===== config.mk =====
export PLATFORM = asap7
export DESIGN_NAME = yl3_serial_receiver_flat
export DESIGN_NICKNAME = d
export VERILOG_FILES = /design/src/rtl/yl3_serial_receiver_if.sv /design/src/rtl/yl3_serial_receiver.sv /design/src/flat_wrapper.sv
export SDC_FILE = /design/constraint.sdc
export NUM_CORES = 1
export LEC_CHECK = 0
export BUFFER_PORTS_ARGS = -buffer_cell BUFx4_ASAP7_75t_R
export CAP_MARGIN = 5
export CELL_PAD_IN_SITES_DETAIL_PLACEMENT = 1
export CELL_PAD_IN_SITES_GLOBAL_PLACEMENT = 2
export CORE_ASPECT_RATIO = 1.4
export CORE_MARGIN = 1
export CORE_UTILIZATION = 37
export CORNER = BC
export CTS_CLUSTER_DIAMETER = 20
export DETAILED_ROUTE_END_ITERATION = 7
export GPL_TIMING_DRIVEN = 0
export PLACE_DENSITY_LB_ADDON = 0.1
export SYNTH_ARGS = -nofsm -noshare
export SYNTH_HDL_FRONTEND = slang
export SYNTH_SLANG_ARGS = --single-unit

===== constraint.sdc =====
# times in ps, capacitances in fF
create_clock -name CLK -period 290 [get_ports CLK]
set_input_delay 14.5 -clock CLK [delete_from_list [all_inputs] [get_ports CLK]]
set_output_delay 14.5 -clock CLK [all_outputs]
set_load 1 [all_outputs]

===== src/rtl/yl3_serial_receiver_if.sv =====
// yl3_serial_receiver_if: serial pins from the YL-3 driver and decoded frame outputs
interface yl3_serial_receiver_if;
  logic DIO, SCK, RCK;
  logic [63:0] FRAME;
  logic [15:0] WORD;
  logic [2:0] DIGIT_IDX;
  logic WORD_VALID, FRAME_DONE, POS_ERR, CNT_ERR;
  modport master (output DIO, SCK, RCK,
                  input FRAME, WORD, WORD_VALID, DIGIT_IDX, FRAME_DONE, POS_ERR, CNT_ERR);
  modport slave (input DIO, SCK, RCK,
                 output FRAME, WORD, WORD_VALID, DIGIT_IDX, FRAME_DONE, POS_ERR, CNT_ERR);
endinterface


===== src/rtl/yl3_serial_receiver.sv =====
// yl3_serial_receiver: oversampled 74HC595 stream decoder rebuilding an 8-digit segment frame
module yl3_serial_receiver #(
  parameter int SYNC_STAGES = 2,
  parameter logic [7:0] BLANK = 8'hFF
) (
  input logic CLK,
  input logic nRST,
  yl3_serial_receiver_if.slave bus
);
  logic [SYNC_STAGES-1:0] dio_sync, sck_sync, rck_sync;
  logic sck_h, rck_h, dio_s, sck_rise, rck_rise, one_hot, full;
  logic [15:0] shreg;
  logic [4:0] bitcnt;
  logic [7:0] mask, pos, new_mask;
  logic [2:0] idx;
  assign dio_s = dio_sync[SYNC_STAGES-1];
  assign sck_rise = sck_sync[SYNC_STAGES-1] & ~sck_h;
  assign rck_rise = rck_sync[SYNC_STAGES-1] & ~rck_h;
  assign pos = shreg[15:8];
  assign one_hot = (pos != 8'd0) && ((pos & (pos - 8'd1)) == 8'd0);
  always_comb begin
    idx = '0;
    for (int i = 0; i < 8; i++) if (pos[i]) idx = 3'(i);
  end
  assign new_mask = mask | (8'd1 << idx);
  assign full = &new_mask;
  // edge flops reset high so a pin already high at release is not seen as a rise
  always_ff @(posedge CLK) begin
    if (!nRST) begin
      dio_sync <= '0;
      sck_sync <= '1;
      rck_sync <= '1;
      sck_h <= 1'b1;
      rck_h <= 1'b1;
      shreg <= '0;
      bitcnt <= '0;
      mask <= '0;
      bus.FRAME <= {8{BLANK}};
      bus.WORD <= '0;
      bus.DIGIT_IDX <= '0;
      bus.WORD_VALID <= 1'b0;
      bus.FRAME_DONE <= 1'b0;
      bus.POS_ERR <= 1'b0;
      bus.CNT_ERR <= 1'b0;
    end else begin
      dio_sync <= {dio_sync[SYNC_STAGES-2:0], bus.DIO};
      sck_sync <= {sck_sync[SYNC_STAGES-2:0], bus.SCK};
      rck_sync <= {rck_sync[SYNC_STAGES-2:0], bus.RCK};
      sck_h <= sck_sync[SYNC_STAGES-1];
      rck_h <= rck_sync[SYNC_STAGES-1];
      bus.WORD_VALID <= 1'b0;
      bus.FRAME_DONE <= 1'b0;
      bus.POS_ERR <= 1'b0;
      bus.CNT_ERR <= 1'b0;
      if (sck_rise) shreg <= {shreg[14:0], dio_s};
      if (rck_rise) bitcnt <= {4'd0, sck_rise};
      else if (sck_rise && bitcnt != 5'd31) bitcnt <= bitcnt + 5'd1;
      if (rck_rise) begin
        bus.WORD <= shreg;
        if (bitcnt != 5'd16) bus.CNT_ERR <= 1'b1;
        else begin
          bus.WORD_VALID <= 1'b1;
          if (!one_hot) bus.POS_ERR <= 1'b1;
          else begin
            bus.DIGIT_IDX <= idx;
            bus.FRAME[{~idx, 3'b000} +: 8] <= shreg[7:0];
            mask <= full ? 8'd0 : new_mask;
            bus.FRAME_DONE <= full;
          end
        end
      end
    end
  end
endmodule


===== src/flat_wrapper.sv =====
// flat-port wrapper written by rule: the top's interface ports become plain ports
module yl3_serial_receiver_flat 
#(
  parameter int SYNC_STAGES = 2,
  parameter logic [7:0] BLANK = 8'hFF
)
  (CLK, nRST, bus_DIO, bus_SCK, bus_RCK, bus_FRAME, bus_WORD, bus_WORD_VALID, bus_DIGIT_IDX, bus_FRAME_DONE, bus_POS_ERR, bus_CNT_ERR);
  yl3_serial_receiver_if bus_i ();
  input logic CLK;
  input logic nRST;
  input wire logic [$bits(bus_i.DIO)-1:0] bus_DIO;
  input wire logic [$bits(bus_i.SCK)-1:0] bus_SCK;
  input wire logic [$bits(bus_i.RCK)-1:0] bus_RCK;
  output wire logic [$bits(bus_i.FRAME)-1:0] bus_FRAME;
  output wire logic [$bits(bus_i.WORD)-1:0] bus_WORD;
  output wire logic [$bits(bus_i.WORD_VALID)-1:0] bus_WORD_VALID;
  output wire logic [$bits(bus_i.DIGIT_IDX)-1:0] bus_DIGIT_IDX;
  output wire logic [$bits(bus_i.FRAME_DONE)-1:0] bus_FRAME_DONE;
  output wire logic [$bits(bus_i.POS_ERR)-1:0] bus_POS_ERR;
  output wire logic [$bits(bus_i.CNT_ERR)-1:0] bus_CNT_ERR;
  assign bus_i.DIO = bus_DIO;
  assign bus_i.SCK = bus_SCK;
  assign bus_i.RCK = bus_RCK;
  assign bus_FRAME = bus_i.FRAME;
  assign bus_WORD = bus_i.WORD;
  assign bus_WORD_VALID = bus_i.WORD_VALID;
  assign bus_DIGIT_IDX = bus_i.DIGIT_IDX;
  assign bus_FRAME_DONE = bus_i.FRAME_DONE;
  assign bus_POS_ERR = bus_i.POS_ERR;
  assign bus_CNT_ERR = bus_i.CNT_ERR;
  yl3_serial_receiver #(.SYNC_STAGES(SYNC_STAGES), .BLANK(BLANK)) u_core (.CLK(CLK), .nRST(nRST), .bus(bus_i));
endmodule

# After elaboration in Yosys (flattened, before gate mapping)
# Index checks and enable logic that the tools add are counted.
[totals] mem_bits_rw=0 latch_bits=0 memories=0 in_bits=5 rom_bits=0 out_inout_bits=87 ff_bits=124
[classes] order_cmp=0 addsub=3 eq_ne=2 n_bitwise=11 div=0 mux=14 n_mul=0 shifts=3 reduce_logical=11
[ops] cell="bitwise mux 64 bit" n=1
[ops] cell="variable shift 8 x 8 -> 64 bit, first input constant" n=1
[ops] cell="indexed part select 8 x 8 -> 64 bit" n=1
[ops] cell="2-to-1 mux 3 bit" n=4
[ops] cell="!= test 5 bit, second input constant" n=2
[ops] cell="AND 8 bit" n=1
[ops] cell="logical NOT 8 bit" n=1
[ops] cell="2-to-1 mux 8 bit" n=1
[ops] cell="negation 6 -> 8 bit" n=1
[ops] cell="OR 8 bit" n=1
[ops] cell="AND reduction 8 bit" n=1
[ops] cell="nonzero test 8 bit" n=1
[ops] cell="left shift 1 x 3 -> 8 bit, first input constant" n=1
[ops] cell="subtractor 8 x 1 -> 8 bit, second input constant" n=1
[ops] cell="2-to-1 mux 1 bit" n=6
[ops] cell="NOT 1 bit" n=6
[ops] cell="adder 5 x 1 -> 5 bit, second input constant" n=1
[ops] cell="2-to-1 mux 2 bit" n=2
[ops] cell="OR reduction 4 bit" n=1
[ops] cell="NOT 3 bit" n=1
[ops] cell="AND reduction 3 bit" n=1
[ops] cell="OR reduction 3 bit" n=1
[ops] cell="AND 1 bit" n=2
[ops] cell="logical AND 1 bit" n=2
[ops] cell="3 further kinds" n=3

# Logic depth before layout (Yosys ltp)
# Gate-level depths: netlist (run 1).
[logic_depth] depth_word=11 depth_mapped=9

# Least setup slack after synthesis (run 1)
# OpenSTA, ideal clock, no wires.
[synth_path] path_type="register -> register" start="reg u_core.shreg[12]" end="reg, netlist name u_core.bus.FRAME[39]" arrival_ps=233.4 path_slack_ps=49.4 stages_incl_launch_ff=9 cell_sequence="DFFHQNx1 > INVx2 > AO222x2 > OR3x2 > OR5x1 > BUFx6f > BUFx12f > AO21x1 > AO21x2"
[synth_via] elab_chain_cells=8 elab_cells_between_ends=15 cone_classes="2 x add/sub; 2 x shift; 5 x mux; 2 x bitwise; 4 x reduce/logical"
[synth_rtl] element="start, declared" line_no="yl3_serial_receiver.sv:12" text="logic [15:0] shreg;"
[synth_rtl] element="start signal, assigned" line_no="yl3_serial_receiver.sv:55" text="if (sck_rise) shreg <= {shreg[14:0], dio_s};"
[synth_rtl] element="2-to-1 mux 3 bit (4 in series)" line_no="yl3_serial_receiver.sv:23" text="for (int i = 0; i < 8; i++) if (pos[i]) idx = 3'(i);"
[synth_rtl] element="NOT 3 bit" line_no="yl3_serial_receiver.sv:66" text="bus.FRAME[{~idx, 3'b000} +: 8] <= shreg[7:0];"
[synth_rtl] element="negation 6 -> 8 bit" line_no="yl3_serial_receiver.sv:66"
[synth_rtl] element="indexed part select 8 x 8 -> 64 bit or variable shift 8 x 8 -> 64 bit (tied branches)" line_no="yl3_serial_receiver.sv:66"
[synth_rtl] element="bitwise mux 64 bit" line_no="yl3_serial_receiver.sv:66"
# Parallel ways exist; a longest one is shown, timed or not.
# A chain may end at the register's enable or synchronous reset.

# Worst setup path after layout (run 1)
[layout_path] start="reg u_core.shreg[12]" end="reg, netlist name u_core.bus.FRAME[39]"
[layout_via] elab_chain_cells=8 elab_cells_between_ends=15 cone_classes="2 x add/sub; 2 x shift; 5 x mux; 2 x bitwise; 4 x reduce/logical"
[layout_rtl] element="2-to-1 mux 3 bit (4 in series)" line_no="yl3_serial_receiver.sv:23"
[layout_rtl] element="NOT 3 bit" line_no="yl3_serial_receiver.sv:66"
[layout_rtl] element="negation 6 -> 8 bit" line_no="yl3_serial_receiver.sv:66"
[layout_rtl] element="indexed part select 8 x 8 -> 64 bit or variable shift 8 x 8 -> 64 bit (tied branches)" line_no="yl3_serial_receiver.sv:66"
[layout_rtl] element="bitwise mux 64 bit" line_no="yl3_serial_receiver.sv:66"
# Parallel ways exist; a longest one is shown, timed or not.

==> results.yml, run 1 <==
drt:
  drcViolationCount: 0
  vias: 6025
  drt_iter0_markers: 104
  drt-total-wl_um: 2080
  vias_per_cell: 6.53
  dr.pass1.iters: 3
  ant_nets: 0
  wl_per_cell_um: 2.26
power_and_ir_drop:
  p_per_area_nw_per_um2: 15500
  clkPwrFrac: 0.518
  p_leak_nw: 79.9
  sequentialPowerShare: 0.413
  intPower_mw: 1.23
  irDropWorstVdd_v: 0.00574
  p_switching_uw: 370
  pwr-share-comb: 0.070
  finalPower_mw: 1.60
  swShare: 0.231
logic_synthesis:
  synth-main-ff-cell: "DFFHQNx1"
  async_reset_ff_frac: 0
  ys_warn_count: 1
  synth_seq_area_share: 0.435
  synth_cell_types: 35
  synth_cells: 659
  syn-num-nets: 664
  ys_ff_latch: 124
  yosys-top-cells-area: "DFFHQNx1 (43%), NAND2x1 (9.3%), AO21x1 (8.1%)"
  synth_top_area_share: 0.435
  syn_area_um2: 83.2
  syn-mean-instance-area_um2: 0.126
  synth_top_area_cell: "DFFHQNx1"
floorplan:
  die_h_um: 19.7
  rows: 65
  start_util: 0.375
  die_area_um2: 290
  die_w_um: 14.7
  core_um2: 222
  io_pins: 92
grt:
  grt_pass1_vias: 6027
  gr-total-overflow: 0
  grt_max_degree: 17
  use_m4: 0.0243
  grt.m3_usage: 0.205
  grtUsagem2: 0.175
  grt_first_pass_wirelength_um: 3180
  grt_usage: 0.0898
  globalRoute.busiestLayer: "M3"
place:
  detailed_place_hpwl_um: 1620
  postPlaceCellArea_um2: 96.3
  gp_congestion: 0.567
  portBuffers: 91
sta:
  maxSlewViolCount: 0
  skew_ps: 5.28
  setup_viol: 0
  worst_pin_slew_ps: 99.2
  hold_viol: 0
  fin_crit_ps: 267
  maxSlewHeadroom: 0.690
  max_freq_ghz: 3.75
  post-route-period-util: 0.919
  tns_ps: 0
  grt_setup_unrepaired: "false"
clock_tree:
  clock_sinks: 124
  cts_tree: "built"
  clock-root-buffer: "BUFx4"
  clock_latency_ps: 64
  cts_setup_buffers: 0
  numCtsBuffers: 17
  ctsResizeCount: 0
  clk_path_buf_depth: 2
  clkTransAtPathRegs_ps: 12
  htreeDepth: 4
setup_path:
  r2r_slack_ps: 23
  arrival_ps: 324
  reg2reg_depth: 8
  r2r-end: "u_core.bus.FRAME[39]"
  crit_path_max_fanout: 10
  startpoint_type: "flop"
  end_kind: "flop"
  required_ps: 348
  crit_type: "flop to flop"
  r2r-start: "u_core.shreg[12]"
cells_and_area:
  area_delta_synth_final_pct: 23.9
  final_core_util: 0.465
  final_area_um2: 103
  final_common_cell: "DFFHQNx1"
  drive_gt1_frac: 0.357
  nNetsFinal: 785
  n_antenna_cell: 0
  final_cell_mix: "DFFHQNx1 (124), INVx1 (109), BUFx4 (92)"
worst_hold_path:
  hold_class: "input port to flop"
  hold_depth: 5
  hold_start: "bus_SCK"
  worstHoldEndpoint: "u_core.sck_sync[0]"
outcome:
  status: "finished, final reports clean"
job:
  drv_cap: 0
-- worst max path at each step --
| stage | startpoint | to | slack (ps) |
|---|---|---|---|
| after detailed placement | u_core.shreg[12] | u_core.bus.FRAME[39] | 28 |
| after CTS | u_core.shreg[12] | u_core.bus.FRAME[39] | 29 |
| after global placement | u_core.shreg[12] | u_core.bus.FRAME[39] | 28 |
| after global routing | u_core.shreg[12] | u_core.bus.FRAME[39] | 18 |
| final | u_core.shreg[12] | u_core.bus.FRAME[39] | 23 |
| after floorplan | u_core.shreg[12] | u_core.bus.FRAME[39] | 49 |
-- cell families after synthesis --
family / synth area share
flip-flops: 0.435
XOR/XNOR: 0.00193
AND/OR/NAND/NOR: 0.195
AO/OA/AOI/OAI: 0.264
buffers and inverters: 0.105
-- layout make-up --
cell class	count	area [um2]
flip-flops and latches	124	36.2
multi-input cells	379	38.3
plain buffers	43	3.67
well taps	130	3.79
inverters	113	5.04
fillers	1468	119
repair buffers	102	10.1
clock inverters	10	0.831
clock buffers	22	5.15
-- cells in the mapped netlist, types with 2 or more instances --
cell type,count
NOR3x1,2
BUFx3,6
AOI211x1,5
OAI21x1,25
NOR2x1,6
OR2x2,7
AND3x1,6
AO31x2,2
NAND2x1,88
AO211x2,3
AND4x1,11
OR4x1,5
OR5x1,9
INVx1,109
OA21x2,21
INVx2,3
AND2x2,18
AOI21x1,20
BUFx6f,3
AO21x1,77
OR3x1,20
BUFx2,32
OA211x2,46
DFFHQNx1,124
-- registers in the layout, indices dropped and copies added (netlist names) --
name,flops
u_core.sck_sync,2
u_core.mask,8
u_core.bus.WORD_VALID,1
u_core.dio_sync,2
u_core.bus.DIGIT_IDX,3
u_core.bus.WORD,16
u_core.bus.FRAME,64
u_core.bus.FRAME_DONE,1
u_core.bitcnt,5
u_core.rck_h,1
u_core.sck_h,1
u_core.bus.POS_ERR,1
u_core.bus.CNT_ERR,1
u_core.shreg,16
u_core.rck_sync,2
-- power by group through the flow --
| stage | Clock [mW] | Sequential (mW) | Combinational, mW |
|---|---|---|---|
| after floorplan | 0 | 0.679 | 0.0861 |
| after global placement | 0 | 0.680 | 0.108 |
| after detailed placement | 0 | 0.680 | 0.108 |
| after CTS | 0.836 | 0.660 | 0.112 |
| after global routing | 0.856 | 0.659 | 0.116 |
| final | 0.827 | 0.659 | 0.111 |
-- layer usage --
metal  vias to the layer above  wire length (um)
M3                         194              1140
M7                           -                 0
M2                        3333               774
M1                        2429                 -
M6                           0                 0
M5                           0                66
M4                          69               107
-- critical path: stages, from the launching register on --
cell and delay, ps:
DFFHQNx1 55, INVx2 20, AO222x2 39, OR3x2 34
OR5x1 40, BUFx6f 19, BUFx12f 16, AO21x1 17
AO21x2 16
-- through the flow --
| step | hold slack (ps) | std cells | worst slack (ps) |
|---|---|---|---|
| 2_1_floorplan | 16.7 | 659 | 49.4 |
| 3_3_place_gp | 30.8 | 880 | 28.3 |
| 3_5_place_dp | 31.0 | 880 | 27.7 |
| 4_1_cts | 1.14 | 923 | 29.4 |
| 5_1_grt | 1.45 | 923 | 18.5 |
| 6_report | 5.67 | 923 | 23.4 |
-- what timing repair did --
item,in CTS,in global routing
endpoints found under the setup margin,0,0
endpoints found under the hold margin,6,0
hold buffers,11,0
Note: power is estimated with default switching activity, not from simulation.
==> run 2: changes to the inputs <==
- ABC_AREA: unset -> 0
- REMOVE_ABC_BUFFERS: unset -> 1
- clock period: 290 -> 250 ps (I/O delays scaled with it)
==> results.yml, run 2 (synthesized netlist as in run 1, its figures left out) <==
outcome:
  status: "finished with violations"
  violations: "negative setup slack"
clock_tree:
  clock_sinks: 124
  clkTransAtPathRegs_ps: 11
  clk_path_buf_depth: 2
  htreeDepth: 4
  clock-root-buffer: "BUFx4"
  clock_latency_ps: 64
  cts_tree: "built"
  numCtsBuffers: 17
worst_hold_path:
  hold_start: "bus_SCK"
  hold_class: "input port to flop"
cells_and_area:
  nNetsFinal: 774
  final_area_um2: 103
  n_antenna_cell: 0
  largest_reg_flops: 64
  final_cell_mix: "DFFHQNx1 (118), INVx1 (107), BUFx4 (92)"
  area_delta_synth_final_pct: 24.2
  final_common_cell: "DFFHQNx1"
  final_core_util: 0.466
  drive_gt1_frac: 0.367
  stdcell_count: 910
  reg_top3: "u_core.bus.FRAME: 64 flops, u_core.bus.WORD: 16 flops, u_core.shreg: 16 flops"
  regMostFlops: "u_core.bus.FRAME"
setup_path:
  crit_path_max_fanout: 8
  end_kind: "flop"
  cp-startpoint: "u_core.shreg[14]"
  cp_slowest_stage_delay_ps: 52
  crit_type: "flop to flop"
  worstPathCellList: "INVx2 > AO222x2 > OR3x2 > OR5x2 > BUFx6f > AO21x1 > AO21x2"
  startpoint_type: "flop"
  crit_slowest_cell: "DFFHQNx2"
  r2r-start: "u_core.shreg[14]"
  required_ps: 307
  arrival_ps: 309
sta:
  skew_ps: 6.17
  setup_viol: 1
  worst_slack_ps: -1.09
  max_freq_ghz: 3.98
  post-route-period-util: 1.00
  fin_crit_ps: 251
  maxSlewHeadroom: 0.250
  worst_pin_slew_ps: 240
  hold_viol: 0
  maxSlewViolCount: 0
  grt_setup_unrepaired: "true"
grt:
  globalRoute.busiestLayer: "M3"
  grt.m3_usage: 0.186
  grt_first_pass_wirelength_um: 3070
  gr-total-overflow: 0
  grt_max_degree: 86
  use_m4: 0.0245
  grt_pass1_vias: 5967
  grtUsagem2: 0.174
  grt_usage: 0.0851
floorplan:
  core_um2: 222
  rows: 65
  die_h_um: 19.7
  die_area_um2: 290
  die_w_um: 14.7
  io_pins: 92
  start_util: 0.375
drt:
  vias_per_cell: 6.49
  vias: 5904
  dr.pass1.iters: 3
  drt_iter0_markers: 148
  ant_nets: 0
  drcViolationCount: 0
  wl_per_cell_um: 2.15
  drt-total-wl_um: 1950
power_and_ir_drop:
  clkPwrFrac: 0.511
  sequentialPowerShare: 0.416
  intPower_mw: 1.46
  swShare: 0.212
  p_switching_uw: 392
  p_per_area_nw_per_um2: 17900
  p_leak_nw: 81.3
  irDropWorstVdd_v: 0.00483
  pwr-share-comb: 0.074
job:
  drv_cap: 0
place:
  pre_cts_ws_ps: -226
  detailed_place_hpwl_um: 1310
  postPlaceCellArea_um2: 92.6
  place_inst: 837
  gp_congestion: 0.537
  portBuffers: 91
run 2: cell count changes in the layout (fill, tap and decap cells not counted), moves of 5 or more:
cell,previous run,this run
INVx3,7,1
DFFHQNx1,124,118
BUFx6f,3,11
DFFHQNx2,0,5
BUFx2,43,12
BUFx3,6,18
run 2: per-layer routing:
| layer | vias to the layer above | share of wire | wire length [um] |
|---|---|---|---|
| M6 | 0 | 0 | 0 |
| M3 | 207 | 0.53 | 1040 |
| M7 | - | 0 | 0 |
| M2 | 3222 | 0.39 | 757 |
| M4 | 67 | 0.050 | 97 |
| M5 | 0 | 0.031 | 60 |
| M1 | 2408 | - | - |
run 2: power groups by stage:
stage | clock network (mW) | logic [mW] | registers [mW]
6_report | 0.945 | 0.136 | 0.769
5_1_grt | 0.980 | 0.141 | 0.769
4_1_cts | 0.955 | 0.126 | 0.769
3_5_place_dp | 0 | 0.109 | 0.794
3_3_place_gp | 0 | 0.108 | 0.794
2_1_floorplan | 0 | 0.0799 | 0.793
run 2: path summary, 6_finish.rpt:
path / cells past startpoint / slack (ps) / end
setup / recovery: 7 / -1 / u_core.bus.FRAME[39]
hold / removal: 5 / 4 / u_core.sck_sync[0]
hold reg to reg: 1 / 31 / u_core.sck_sync[1]
setup reg to reg: 7 / -1 / u_core.bus.FRAME[39]
run 2: timing repair:
action / in CTS / in global routing
setup endpoints to repair: 78 / 24
gates cloned: 2 / 1
hold endpoints to repair: 6 / 0
resized for setup: 16 / 8
pin swaps: 7 / 3
setup buffers: 21 / 6
hold buffers: 11 / 0
run 2: through the flow:
| step | hold WS, ps | TNS [ps] | power [mW] |
|---|---|---|---|
| after floorplan | 7.09 | -7866 | 0.872 |
| after global placement | 30.5 | -12607 | 0.902 |
| after detailed placement | 31.1 | -12639 | 0.903 |
| after CTS | 2.70 | 0 | 1.85 |
| after global routing | 0.527 | -14.9 | 1.89 |
| final | 3.71 | -1.09 | 1.85 |
run 2: area by class of cell:
type	count	area (um2)
clock buffers	29	5.74
clock inverters	1	0.0729
fillers	1468	118
inverters	113	5.10
multi-input cells	381	38.8
flip-flops and latches	124	36.3
well taps	130	3.79
repair buffers	132	13.5
run 2: critical path, delay by kind of cell, from the launching register on:
kind,cells,cell delay [ps]
AO/OA/AOI/OAI,3,73
buffers and inverters,2,38
flip-flops,1,52
AND/OR/NAND/NOR,2,78
==> run 3: changes to the inputs <==
- CORE_UTILIZATION: 37 -> 34
- RECOVER_POWER: unset -> 50
- clock period: 250 -> 210 ps (I/O delays scaled with it)
==> results.yml, run 3 (synthesized netlist as in run 1, its figures left out) <==
sta:
  maxSlewHeadroom: 0.458
  setup_viol: 76
  maxSlewViolCount: 0
  worst_pin_slew_ps: 173
  max_freq_ghz: 4.11
  hold_viol: 0
  worst_slack_ps: -33.2
  fin_crit_ps: 243
  skew_ps: 4.32
  post-route-period-util: 1.16
  grt_setup_unrepaired: "true"
clock_tree:
  clock-root-buffer: "BUFx4"
  numCtsBuffers: 17
  clk_path_buf_depth: 2
  cts_tree: "built"
  clkTransAtPathRegs_ps: 11
  clock_latency_ps: 63
  clock_sinks: 124
  htreeDepth: 4
floorplan:
  die_w_um: 15.2
  core_um2: 242
  rows: 68
  die_h_um: 20.5
  die_area_um2: 312
  io_pins: 92
  start_util: 0.344
power_and_ir_drop:
  p_per_area_nw_per_um2: 19600
  pwr-share-comb: 0.092
  p_switching_uw: 481
  clkPwrFrac: 0.484
  sequentialPowerShare: 0.425
  intPower_mw: 1.67
  p_leak_nw: 91.0
  swShare: 0.223
  irDropWorstVdd_v: 0.00680
  finalPower_mw: 2.15
cells_and_area:
  drive_gt1_frac: 0.426
  final_cell_mix: "DFFHQNx1 (115), INVx1 (107), BUFx4 (92)"
  final_area_um2: 110
  n_fill_cell: 1560
  stdcell_count: 957
  area_delta_synth_final_pct: 32.0
  final_core_util: 0.454
  largest_reg_flops: 64
  regMostFlops: "u_core.bus.FRAME"
  reg_top3: "u_core.bus.FRAME: 64 flops, u_core.bus.WORD: 16 flops, u_core.shreg: 16 flops"
  n_antenna_cell: 0
  final_common_cell: "DFFHQNx1"
  nNetsFinal: 814
drt:
  drt-total-wl_um: 2120
  dr.pass1.iters: 3
  vias: 6194
  drt_iter0_markers: 118
  ant_nets: 0
  vias_per_cell: 6.47
  wl_per_cell_um: 2.22
  drcViolationCount: 0
place:
  place_inst: 843
  detailed_place_hpwl_um: 1340
  gp_congestion: 0.552
  portBuffers: 91
  postPlaceCellArea_um2: 92.8
  pre_cts_ws_ps: -272
grt:
  grt_usage: 0.0859
  grt_max_degree: 86
  gr-total-overflow: 0
  grt_first_pass_wirelength_um: 3290
  grt_pass1_vias: 6154
setup_path:
  required_ps: 267
  cp_slowest_stage_delay_ps: 55
  crit_type: "flop to flop"
  crit_slowest_cell: "DFFHQNx3"
  cp_common_cell: "BUFx6f"
  worstPathCellList: "BUFx6f > INVx4 > AO222x2 > OR3x2 > OR5x2 > BUFx6f > OR2x2 > AO21x1"
  crit_buf_inv: 3
  end_kind: "flop"
  crit_path_max_fanout: 6
  arrival_ps: 300
  startpoint_type: "flop"
  cp_top_family: "simple AND/OR/NAND/NOR gates"
outcome:
  violations: "negative setup slack"
  status: "finished with violations"
job:
  drv_cap: 0
worst_hold_path:
  hold_class: "input port to flop"
run 3: changes by cell type in the layout (fill, tap and decap cells not counted), sizes merged:
cell / previous run / this run
INV: 114 / 116
AO211: 3 / 6
BUF: 161 / 197
run 3: metrics by stage:
step / setup TNS [ps] / hold WS [ps]
2_1_floorplan: -10959 / 5.09
3_3_place_gp: -16867 / 30.1
3_5_place_dp: -16681 / 30.2
4_1_cts: -1637 / 0.0735
5_1_grt: -2378 / 8.76
6_report: -1958 / 8.10
run 3: power groups by stage:
stage / Sequential (mW) / Combinational (mW) / Clock (mW)
after floorplan: 0.943 / 0.0951 / 0
after global placement: 0.946 / 0.129 / 0
after detailed placement: 0.946 / 0.130 / 0
after CTS: 0.916 / 0.184 / 1.05
after global routing: 0.915 / 0.206 / 1.08
final: 0.915 / 0.197 / 1.04
run 3: worst paths after layout:
path / slack [ps] / to / start / cells past startpoint
worst max-delay path: -33 / u_core.bus.FRAME[32] / u_core.shreg[15] / 8
worst min-delay path: 8 / u_core.sck_sync[1] / nRST / 3
worst max register to register: -33 / u_core.bus.FRAME[32] / u_core.shreg[15] / 8
worst min register to register: 29 / u_core.sck_sync[1] / u_core.sck_sync[0] / 1
run 3: what timing repair did:
item / 4_1_cts / 5_1_grt
hold buffers: 10 / 3
gates resized for setup: 43 / 30
setup endpoints to repair: 100 / 76
setup buffers: 54 / 8
gates cloned: 7 / 0
pin swaps: 24 / 44
endpoints found under the hold margin: 3 / 6
run 3: worst min-delay path, delay by kind of cell:
| kind | cells | cell delay, ps |
|---|---|---|
| buffers and inverters | 2 | 49 |
| and+or+nand+nor | 1 | 10 |
run 3: layer usage:
metal | track usage | wire length, um
M6 | 0 | 0
M2 | 0.178 | 818
M3 | 0.189 | 1130
M4 | 0.0245 | 116
M5 | 0.0237 | 64
M7 | 0 | 0
run 3: area by class of cell:
| class | count | area, um2 | share of cell area |
|---|---|---|---|
| multi-input combinational | 384 | 40.8 | 0.371 |
| sequential | 124 | 36.3 | 0.331 |
| timing repair buffer | 169 | 18.2 | 0.166 |
| clock buffer | 28 | 5.15 | 0.0469 |
| inverter | 113 | 5.15 | 0.0469 |
| tap | 136 | 3.97 | 0.0361 |
| clock inverter | 3 | 0.219 | 0.00199 |
